$ cat config.mk
export PLATFORM = ihp-sg13g2
export DESIGN_NAME = fpdiv_ctrl
export DESIGN_NICKNAME = d
export VERILOG_FILES = /design/src/rtl/fpdiv_ctrl_pkg.sv /design/src/rtl/fpdiv_step_timer.sv /design/src/rtl/fpdiv_ctrl.sv
export SDC_FILE = /design/constraint.sdc
export NUM_CORES = 1
export LEC_CHECK = 0
export BUFFER_PORTS_ARGS = -buffer_cell sg13g2_buf_4
export CORE_AREA = 20 20 83 86
export DETAILED_ROUTE_END_ITERATION = 8
export DIE_AREA = 0 0 103 106
export PLACE_DENSITY = 0.57
export RECOVER_POWER = 25
export SETUP_SLACK_MARGIN = 0.05
export SLEW_MARGIN = 20
export SYNTH_ARGS = -nofsm -noshare
export SYNTH_HDL_FRONTEND = slang
export SYNTH_SLANG_ARGS = --single-unit
export TNS_END_PERCENT = 1
$ cat constraint.sdc
create_clock -name clk -period 1.9 [get_ports clk]
set_input_delay 0.095 -clock clk [delete_from_list [all_inputs] [get_ports clk]]
set_output_delay 0.095 -clock clk [all_outputs]
set_load 0.05 [all_outputs]
$ cat src/rtl/fpdiv_ctrl_pkg.sv
// fpdiv_ctrl_pkg: shared types and constants for the Goldschmidt divider
// sequencer.
//   state_t    - controller state encoding
//   SELA_* / SELB_* - datapath mux select codes
//   is_step()  - true for states that occupy a timed datapath step
package fpdiv_ctrl_pkg;

   typedef enum logic [2:0] {
      IDLE,
      INIT_D,
      INIT_N,
      ITER_N,
      ITER_D,
      DONE
   } state_t;

   // mux A: multiplier operand A
   localparam logic [1:0] SELA_REGA = 2'd0;
   localparam logic [1:0] SELA_D    = 2'd1;
   localparam logic [1:0] SELA_IA   = 2'd2;

   // mux B: multiplier operand B
   localparam logic [1:0] SELB_D    = 2'd0;
   localparam logic [1:0] SELB_X    = 2'd1;
   localparam logic [1:0] SELB_REGB = 2'd2;
   localparam logic [1:0] SELB_REGC = 2'd3;

   function automatic logic is_step(input state_t s);
      return (s == INIT_D) || (s == INIT_N) || (s == ITER_N) || (s == ITER_D);
   endfunction

endpackage

$ cat src/rtl/fpdiv_step_timer.sv
// fpdiv_step_timer: sub-cycle down-counter measuring one datapath step.
//   clk, reset     - clock, synchronous active-high reset (count -> 0)
//   clear          - start a new step (count reloads to STEP_CYCLES-1)
//   step_last      - current clock is the final clock of the step
//   step_last_nxt  - next clock will be the final clock of the step; lets the
//                    parent register its load strobes one cycle ahead
module fpdiv_step_timer
   import fpdiv_ctrl_pkg::*;
#(
   parameter int unsigned STEP_CYCLES = 1
) (
   input  logic clk,
   input  logic reset,
   input  logic clear,
   output logic step_last,
   output logic step_last_nxt
);

   localparam int unsigned CW = (STEP_CYCLES > 1) ? $clog2(STEP_CYCLES) : 1;

   logic [CW-1:0] cnt;
   logic [CW-1:0] cnt_nxt;

   // Counter saturates at zero so it rests there outside a step.
   always_comb begin
      cnt_nxt = cnt;
      if (clear)
         cnt_nxt = CW'(STEP_CYCLES - 1);
      else if (cnt != '0)
         cnt_nxt = cnt - CW'(1);
   end

   always_ff @(posedge clk) begin
      if (reset)
         cnt <= '0;
      else
         cnt <= cnt_nxt;
   end

   assign step_last     = (cnt == '0);
   assign step_last_nxt = (cnt_nxt == '0);

endmodule

$ cat src/rtl/fpdiv_ctrl.sv
// fpdiv_ctrl: sequencing FSM for the 24-bit Goldschmidt divider datapath.
//   clk, reset      - clock, synchronous active-high reset
//   start, abort    - request / cancel a divide (start sampled only in IDLE)
//   busy, done      - operation in progress / one-cycle completion pulse
//   sel_muxa/b      - datapath multiplier operand selects
//   load_rega/b/c   - datapath register load strobes (pulsed on the last
//                     clock of each step)
// Every output is a flop computed from the next state, so the strobes used
// for clock gating change only just after the rising edge.
module fpdiv_ctrl
   import fpdiv_ctrl_pkg::*;
#(
   parameter int unsigned ITER        = 3,
   parameter int unsigned STEP_CYCLES = 1
) (
   input  logic       clk,
   input  logic       reset,
   input  logic       start,
   input  logic       abort,
   output logic       busy,
   output logic       done,
   output logic [1:0] sel_muxa,
   output logic [1:0] sel_muxb,
   output logic       load_rega,
   output logic       load_regb,
   output logic       load_regc
);

   localparam logic [2:0] ITER_LAST = 3'(ITER - 1);

   state_t     state;
   state_t     state_nxt;
   logic [2:0] iter_cnt;
   logic [2:0] iter_cnt_nxt;
   logic       step_last;
   logic       step_last_nxt;
   logic       timer_clear;

   logic       busy_nxt;
   logic       done_nxt;
   logic [1:0] sela_nxt;
   logic [1:0] selb_nxt;
   logic       lda_nxt;
   logic       ldb_nxt;
   logic       ldc_nxt;

   // Every step transition enters a different state, so a state change into
   // a step state marks the first clock of a new step.
   assign timer_clear = is_step(state_nxt) && (state_nxt != state);

   fpdiv_step_timer #(
      .STEP_CYCLES(STEP_CYCLES)
   ) u_step_timer (
      .clk          (clk),
      .reset        (reset),
      .clear        (timer_clear),
      .step_last    (step_last),
      .step_last_nxt(step_last_nxt)
   );

   // State register, including the registered outputs.
   always_ff @(posedge clk) begin
      if (reset) begin
         state     <= IDLE;
         iter_cnt  <= '0;
         busy      <= 1'b0;
         done      <= 1'b0;
         sel_muxa  <= SELA_REGA;
         sel_muxb  <= SELB_D;
         load_rega <= 1'b0;
         load_regb <= 1'b0;
         load_regc <= 1'b0;
      end else begin
         state     <= state_nxt;
         iter_cnt  <= iter_cnt_nxt;
         busy      <= busy_nxt;
         done      <= done_nxt;
         sel_muxa  <= sela_nxt;
         sel_muxb  <= selb_nxt;
         load_rega <= lda_nxt;
         load_regb <= ldb_nxt;
         load_regc <= ldc_nxt;
      end
   end

   // Next-state logic.
   always_comb begin
      state_nxt    = state;
      iter_cnt_nxt = iter_cnt;
      if (abort) begin
         state_nxt    = IDLE;
         iter_cnt_nxt = '0;
      end else begin
         case (state)
            IDLE: begin
               if (start) begin
                  state_nxt    = INIT_D;
                  iter_cnt_nxt = '0;
               end
            end
            INIT_D: if (step_last) state_nxt = INIT_N;
            INIT_N: if (step_last) state_nxt = ITER_N;
            ITER_N: begin
               // the final iteration needs no new denominator / K
               if (step_last)
                  state_nxt = (iter_cnt < ITER_LAST) ? ITER_D : DONE;
            end
            ITER_D: begin
               if (step_last) begin
                  state_nxt    = ITER_N;
                  iter_cnt_nxt = iter_cnt + 3'd1;
               end
            end
            DONE:    state_nxt = IDLE;
            default: state_nxt = IDLE;
         endcase
      end
   end

   // Output logic: values the outputs take in the next cycle.
   always_comb begin
      busy_nxt = (state_nxt != IDLE);
      done_nxt = (state_nxt == DONE);
      sela_nxt = SELA_REGA;
      selb_nxt = SELB_D;
      lda_nxt  = 1'b0;
      ldb_nxt  = 1'b0;
      ldc_nxt  = 1'b0;
      case (state_nxt)
         INIT_D: begin
            sela_nxt = SELA_IA;
            selb_nxt = SELB_D;
            lda_nxt  = step_last_nxt;
            ldc_nxt  = step_last_nxt;
         end
         INIT_N: begin
            sela_nxt = SELA_IA;
            selb_nxt = SELB_X;
            ldb_nxt  = step_last_nxt;
         end
         ITER_N: begin
            sela_nxt = SELA_REGA;
            selb_nxt = SELB_REGB;
            ldb_nxt  = step_last_nxt;
         end
         ITER_D: begin
            sela_nxt = SELA_REGA;
            selb_nxt = SELB_REGC;
            lda_nxt  = step_last_nxt;
            ldc_nxt  = step_last_nxt;
         end
         default: ;
      endcase
   end

endmodule

==> results.toml, run 1 <==
[die]
core_mm2 = 0.003774
die_x_um = 103
die_area_mm2 = 0.01092
ios = 13
initial_core_util_pct = 31.63
die_h_um = 106
rows = 16
taps = 0

[pwr]
p_leak_nw = 155.3
peakVddDrop_v = 0.002035
p_comb_share_pct = 7.2
sw_frac_of_total_pct = 15.92
seqPwrFrac_pct = 75.2
power.switching_uw = 79.19
pwr-share-clk_pct = 17.6
cellPowerDensity_mw_per_mm2 = 370.5
internal_power_uw = 418.1

[place]
gp_congestion = 0.4656
hpwl_mm = 1.315
portBuffers = 11
dpl_worst_slack_ps = 994.1

[timing]
drv_fanout = 0
fin_tns_setup_ps = 0
max-slew-margin-rel_pct = 91.21
worst_slew_pin_slew_ps = 220.4
min_period_ps = 925.1
fmax_mhz = 1081
final_max_slew_viol_count = 0
fin_crit_sh_pct = 48.69
setup_viol = 0
fin_ws_ps = 974.9
fin_skew_ps = 7.904
hold_viol = 0
grt_setup_unrepaired = "false"

[critical_path]
critPathCapture = "load_regc"
startpoint = "state[1]"
r2r-start = "state[1]"
start_kind = "register"
crit_top_cell = "nor3_1"
critPathSlowestCell = "dfrbpq_1"
crit_family = "simple AND/OR/NAND/NOR gates"
crit_required_ps = 1950
cp_max_fo = 6
rrSetupSlack_ps = 970
path_depth = 5
r2r_cells = 5
crit_buf_inv = 1
slowest_delay_ps = 250
cp.arrival_ps = 970
worstPathCellList = "buf_1, nand2_1, nor3_1, a21oi_1, nor3_1"
worstSetupPathType = "register to register"
end_kind = "register"
r2r_end = "load_regc"

[yosys]
syn_avg_cell_area_um2 = 18.95
synth_warnings = 1
synth_top_cell_by_area = "dfrbpq_1"
synth_top_area_share_pct = 53.35
ys_ff_latch = 13
ys_types = 26
syn_inst = 63
synth_area_mm2 = 0.001194
ys_seq_area_share_pct = 53.35
synth_area_leaders = "dfrbpq_1, buf_16, a21oi_1"

[clock_tree]
cts_root_buf = "buf_2"
cts.path.max_buffers = 2
ctsHoldBuffers = 0
htree_levels = 1
numCtsBuffers = 3
clk_latency_ps = 170
cts_repair_resize_count = 0
postCtsSetupBuffers = 0
path_clk_slew_ps = 80
cts_tree = "built"
cts.sinks = 13

[final_layout]
drive_gt1_share_pct = 15.91
syn2layout_area_growth_pct = 12.46
antenna_cells = 0
multiInputGateArea_um2 = 419.1
nFillCells = 250
layout.nets = 93
final_cell_mix = "dfrbpq_1, tiehi, buf_1"
ff_latch_area_um2 = 636.9

[global_routing]
antenna_found_initial = 0
grt_pass1_vias = 464
grt_max_degree = 9
grt_overflow_total = 0
grt_pass1_wl_mm = 2.685
grt_use_total_pct = 2.302

[detailed_routing]
wl_per_cell_um = 18.57
drt-total-wl_mm = 1.634
vias = 454
dr.pass1.iters = 3
drcViolationCount = 0
ant_nets = 0
drt_iter0_drc = 32
via_per_inst = 5.159

[job]
maxCapViolCount = 0

[worst_hold_path]
hp-class = "input port to register"

[run_status]
status = "completed"
==> power by group through the flow <==
stage          Combinational (mW)  Sequential, mW  Clock, mW
2_1_floorplan              0.0251           0.388          0
3_3_place_gp               0.0373           0.382          0
3_5_place_dp               0.0374           0.382          0
4_1_cts                    0.0375           0.373     0.0943
5_1_grt                    0.0397           0.373      0.102
6_report                   0.0357           0.374     0.0878
==> final cells by class <==
type	count	area share, %
clock buffer	3	2.027
clock inverter	1	0.4054
multi-input combinational	42	31.22
sequential	13	47.43
tie	14	7.568
timing repair buffer	15	11.35
==> tightest hold or removal path, delay by kind of cell <==
family,cells,cell delay [ps]
buf+inv,1,60
simple gates,1,40
compound gates,1,70
==> logic make-up (layout without fill, tap and decap cells) <==
logic type | after synthesis | after routing | share of synthesized area [%]
and+or+nand+nor | 28 | 28 | 21.28
DFF | 13 | 13 | 53.35
other | 2 | 14 | 1.216
xor gates and xnor gates | 1 | 1 | 1.216
buffers and inverters | 6 | 19 | 10.33
muxes | 2 | 2 | 3.192
AOI/OAI and AO/OA | 11 | 11 | 9.420
==> synthesized netlist by cell type (all sizes together) <==
cell / count
or2: 2
nand2: 6
mux2: 2
xor2: 1
and2: 1
tiehi: 1
dfrbpq: 13
a22oi: 1
a21oi: 6
buf: 6
nand2b: 2
nor2b: 2
nor3: 6
nor4: 2
nand3b: 1
nor2: 6
o21ai: 3
a221oi: 1
tielo: 1
==> state kept, by name, indices dropped and copies added, names as in the netlist <==
register / flops
busy: 1
done: 1
iter_cnt: 3
load_regb: 1
load_regc: 1
sel_muxa: 1
sel_muxb: 2
state: 3
==> worst min-delay path by stage <==
stage               cells past startpoint           to      from  slack, ps
finish                                  3    load_regc     start        120
global route                            3    load_regc     start        120
CTS                                     3    load_regc     start        110
detailed placement                      2  sel_muxb[0]  state[0]        290
global placement                        2  sel_muxb[0]  state[0]        300
floorplan                               2  sel_muxa[1]     start        210
==> per-stage QoR <==
stage | util (%) | instance area [um^2] | std cells | total power, mW | hold slack [ps]
floorplan | - | 1281 | 75 | 0.4134 | 208.0
global placement | 35.67 | 1346 | 84 | 0.4193 | 295.2
detailed placement | 35.67 | 1346 | 84 | 0.4194 | 291.3
CTS | 36.54 | 1379 | 88 | 0.5051 | 110.8
global route | 35.58 | 1343 | 88 | 0.5145 | 121.1
finish | 35.58 | 1343 | 88 | 0.4975 | 116.1
==> metal layers <==
metal	routed length (um)	share of wire, %	GRT usage (%)
Metal4	19	1.2	0
Metal2	860	53	5.793
Metal5	0	0	0
Metal3	754	46	3.720
Note: power is estimated with default switching activity, not from simulation.
==> run 2, diff against run 1 <==
Clock period 1.9 ns to 0.9 ns, I/O delays scaled along.
==> run 2 against run 1 <==
  * Via count decreased by 4.2%
  * Clock skew shrank 1.0 ps
  * Global-route usage increased by 0.11 points
  * Utilization up 0.43 points
  * Combinational power increased by 110%
  * Fmax is 13% higher
  * Clock power up 110%
  * Flip-flop and latch count is the same
  * Largest power group unchanged
==> results.toml, run 2 (same netlist as run 1, synthesis figures left out) <==
[run_status]
status = "completed"

[detailed_routing]
vias = 435
wl_metal2_mm = 1.005
drcViolationCount = 0
dr.pass1.iters = 2
wl_metal4_um = 0
ant_nets = 0
via_per_inst = 4.833
drt-total-wl_mm = 1.700
drt_iter0_drc = 15
wl_per_cell_um = 18.89
dr_wl_metal3_um = 695
top_layer = "Metal3"

[global_routing]
grt_pass1_vias = 467
antenna_found_initial = 0
grt_max_degree = 9
grt_use_total_pct = 2.408
grt_pass1_wl_mm = 2.786
grt_overflow_total = 0

[timing]
setup_viol = 0
fin_skew_ps = 6.877
worst_slew_pin_slew_ps = 224.4
min_period_ps = 817.0
fin_crit_sh_pct = 90.78
fin_tns_setup_ps = 0
final_max_slew_viol_count = 0
hold_viol = 0
grt_setup_unrepaired = "true"
drv_fanout = 0
fmax_mhz = 1224
max-slew-margin-rel_pct = 91.05

[job]
maxCapViolCount = 0

[critical_path]
r2r_cells = 4
crit_required_ps = 950
end_kind = "register"
cp.arrival_ps = 870
worstSetupPathType = "register to register"
crit_buf_inv = 1
critPathSlowestCell = "dfrbpq_1"
crit_family = "flip-flops"
rrSetupSlack_ps = 80
slowest_delay_ps = 280
r2r_end = "state[1]"
r2r-start = "state[0]"
cp_max_fo = 8
worstPathCellList = "buf_1, xor2_1, nand2b_1, a21oi_1"
start_kind = "register"

[die]
rows = 16
die_area_mm2 = 0.01092
die_h_um = 106
core_mm2 = 0.003774
die_x_um = 103
taps = 0
initial_core_util_pct = 31.63
ios = 13

[worst_hold_path]
hold_path_depth = 3
hold_end = "sel_muxa[1]"
hp-class = "input port to register"
hp-start = "start"

[place]
portBuffers = 11
gp_congestion = 0.4666
hpwl_mm = 1.407

[clock_tree]
clk_latency_ps = 170
cts.sinks = 13
postCtsSetupBuffers = 0
htree_levels = 1
numCtsBuffers = 3
cts.path.max_buffers = 2
cts_tree = "built"
cts_root_buf = "buf_2"
path_clk_slew_ps = 70

[final_layout]
reg_top3 = "iter_cnt: 3 flops, state: 3 flops, sel_muxb: 2 flops"
syn2layout_area_growth_pct = 13.83
layout.nets = 95
layout_commonest_cell = "tiehi"
antenna_cells = 0
final_cell_mix = "tiehi, dfrbpq_1, buf_1"
drive_gt1_share_pct = 16.67

[pwr]
p_leak_nw = 153.6
seqPwrFrac_pct = 75.6
sw_frac_of_total_pct = 15.70
p_comb_share_pct = 7.0
pwr-share-clk_pct = 17.4
peakVddDrop_v = 0.004629
power.switching_uw = 164.4
p_total_mw = 1.047
cellPowerDensity_mw_per_mm2 = 770.7
internal_power_uw = 882.9
-- run 2: timing repair --
| item | CTS | global route |
|---|---|---|
| endpoints found under the setup margin | 0 | 6 |
| gates resized for setup | 0 | 1 |
| hold buffers | 0 | 0 |
-- run 2: how the worst max path moves through the flow --
stage / start / endpoint / slack, ps / depth (start not counted)
after floorplan: state[0] / iter_cnt[0] / 160 / 5
after CTS: state[0] / state[1] / 80 / 4
after global routing: state[1] / load_regc / 10 / 4
after global placement: state[0] / state[1] / 120 / 4
final: state[0] / state[1] / 80 / 4
after detailed placement: state[0] / state[1] / 100 / 4
-- run 2: worst reg2reg max path: stages (launching register included) --
cell,delay (ps)
dfrbpq_1,280
buf_1,120
xor2_1,120
nand2b_1,90
a21oi_1,80
-- run 2: layer usage --
layer | global-route usage (%) | vias to the layer above
Metal3 | 3.851 | 0
Metal2 | 6.115 | 174
Metal4 | 0 | 0
Metal1 | - | 261
Metal5 | 0 | -
-- run 2: power groups by stage --
stage	sequential (mW)	combinational [mW]	clock, mW
2_1_floorplan	0.820	0.0530	0
3_3_place_gp	0.808	0.0769	0
3_5_place_dp	0.809	0.0772	0
4_1_cts	0.792	0.0774	0.190
5_1_grt	0.790	0.0809	0.211
6_report	0.792	0.0732	0.182
-- run 2: stage by stage --
stage                     instance area [um^2]  hold WS (ps)  cells  utilization (%)  setup slack [ps]
after floorplan                           1281         158.0     75                -             162.4
after global placement                    1361         253.7     86            36.06             120.6
after detailed placement                  1361         252.0     86            36.06             97.69
after CTS                                 1393         66.32     90            36.92             82.27
after global routing                      1359         59.84     90            36.01             12.65
final                                     1359         72.93     90            36.01             83.02
-- run 2: cell type report --
type | instances | area (um^2)
Sequential cell | 13 | 638.7
Tie cell | 14 | 101.6
Timing Repair Buffer | 17 | 166.9
Clock buffer | 3 | 27.22
Fill cell | 259 | 2415
Clock inverter | 1 | 5.443
Multi-Input combinational cell | 42 | 419.1
==> run 3, diff against run 2 <==
Settings changed: RECOVER_POWER 25 to 50.
==> run 3 against run 2 <==
  * Fmax is 0.39% higher
  * Flip-flop and latch count stayed put
  * Clock power hardly changed
  * Via count is 3.0% higher
  * Power is 0.23% lower
  * Critical endpoint unchanged
  * Sequential power hardly changed
==> results.toml, run 3 (same netlist as run 1, synthesis figures left out) <==
[critical_path]
crit_family = "flip-flops"
end_kind = "register"
start_kind = "register"
slowest_delay_ps = 280
crit_required_ps = 950
cp_max_fo = 8
worstPathCellList = "buf_1, xor2_1, nand2b_1, a21oi_1"
cp.arrival_ps = 870
rrSetupSlack_ps = 90
worstSetupPathType = "register to register"
critPathSlowestCell = "dfrbpq_1"
crit_buf_inv = 1

[timing]
final_max_slew_viol_count = 0
setup_viol = 0
min_period_ps = 813.8
drv_fanout = 0
grt_setup_unrepaired = "true"
fin_crit_sh_pct = 90.42
fin_tns_setup_ps = 0
fmax_mhz = 1229
fin_skew_ps = 7.778
worst_slew_pin_slew_ps = 224.4
hold_viol = 0
fin_ws_ps = 86.24
holdWs_ps = 72.88
max-slew-margin-rel_pct = 91.05

[final_layout]
nFillCells = 263
reg_top3 = "iter_cnt: 3 flops, state: 3 flops, sel_muxb: 2 flops"
final_cell_mix = "buf_1, tiehi, dfrbpq_1"
layout_commonest_cell = "buf_1"
antenna_cells = 0
layout.nets = 95
syn2layout_area_growth_pct = 11.40
multiInputGateArea_um2 = 411.9
ff_latch_area_um2 = 638.7
drive_gt1_share_pct = 12.22

[die]
die_area_mm2 = 0.01092
ios = 13
rows = 16
initial_core_util_pct = 31.63
core_mm2 = 0.003774
die_h_um = 106
die_x_um = 103
taps = 0

[job]
maxCapViolCount = 0

[detailed_routing]
drt-total-wl_mm = 1.696
dr.pass1.iters = 5
vias = 448
drt_iter0_drc = 13
wl_per_cell_um = 18.84
ant_nets = 0
drcViolationCount = 0
via_per_inst = 4.978

[pwr]
peakVddDrop_v = 0.006506
p_leak_nw = 154.3
cellPowerDensity_mw_per_mm2 = 785.8

[clock_tree]
path_clk_slew_ps = 70
cts.sinks = 13
htree_levels = 1
clk_latency_ps = 170
cts_root_buf = "buf_2"
cts.path.max_buffers = 2
ctsHoldBuffers = 0
numCtsBuffers = 3
cts_tree = "built"

[place]
dpl_worst_slack_ps = 97.69
portBuffers = 11
gp_congestion = 0.4666
hpwl_mm = 1.407

[global_routing]
grt_max_degree = 9
grt_use_total_pct = 2.408
antenna_found_initial = 0
grt_pass1_vias = 467
grt_overflow_total = 0
grt_pass1_wl_mm = 2.786

[run_status]
status = "completed"

[worst_hold_path]
hp-class = "input port to register"
==> run 3: worst min-delay path, delay by kind of cell <==
kind	cells	cell delay, ps
and+or+nand+nor	2	100
buffers and inverters	1	60
==> run 3: layout make-up <==
type                            count  area share, %
Tie cell                           14          7.640
Multi-Input combinational cell     42          30.97
Clock buffer                        3          2.046
Sequential cell                    13          48.02
Timing Repair Buffer               17          10.91
Clock inverter                      1         0.4093
==> run 3: worst paths after layout <==
| check | from | to | cells past startpoint |
|---|---|---|---|
| max | state[0] | state[1] | 4 |
| min | start | sel_muxa[1] | 3 |
| max reg2reg | state[0] | state[1] | 4 |
| min reg2reg | state[2] | load_regc | 1 |
==> run 3: power by group <==
part	internal [mW]	switching [mW]
Combinational	0.0233	0.0472
Sequential	0.787	0.00506
Clock	0.0703	0.112
==> run 3: per-layer routing <==
metal / wire [um] / track usage (%) / part of all wire, % / up-vias
Metal5: 0 / 0 / 0 / -
Metal3: 698 / 3.851 / 41 / 0
Metal2: 998 / 6.115 / 59 / 186
Metal1: - / - / - / 262
Metal4: 0 / 0 / 0 / 0
==> run 3: repair_timing <==
action | 4_1_cts | 5_1_grt
resized for setup | 0 | 1
setup buffers | 0 | 0
setup endpoints to repair | 0 | 6
==> run 3: per-stage QoR <==
step	total power, mW	utilization, %	std cells	cell area, um^2
after global placement	0.8849	36.06	86	1361
after detailed placement	0.8859	36.06	86	1361
after global routing	1.079	35.24	90	1330
after CTS	1.059	36.92	90	1393
final	1.045	35.24	90	1330
after floorplan	0.8728	-	75	1281
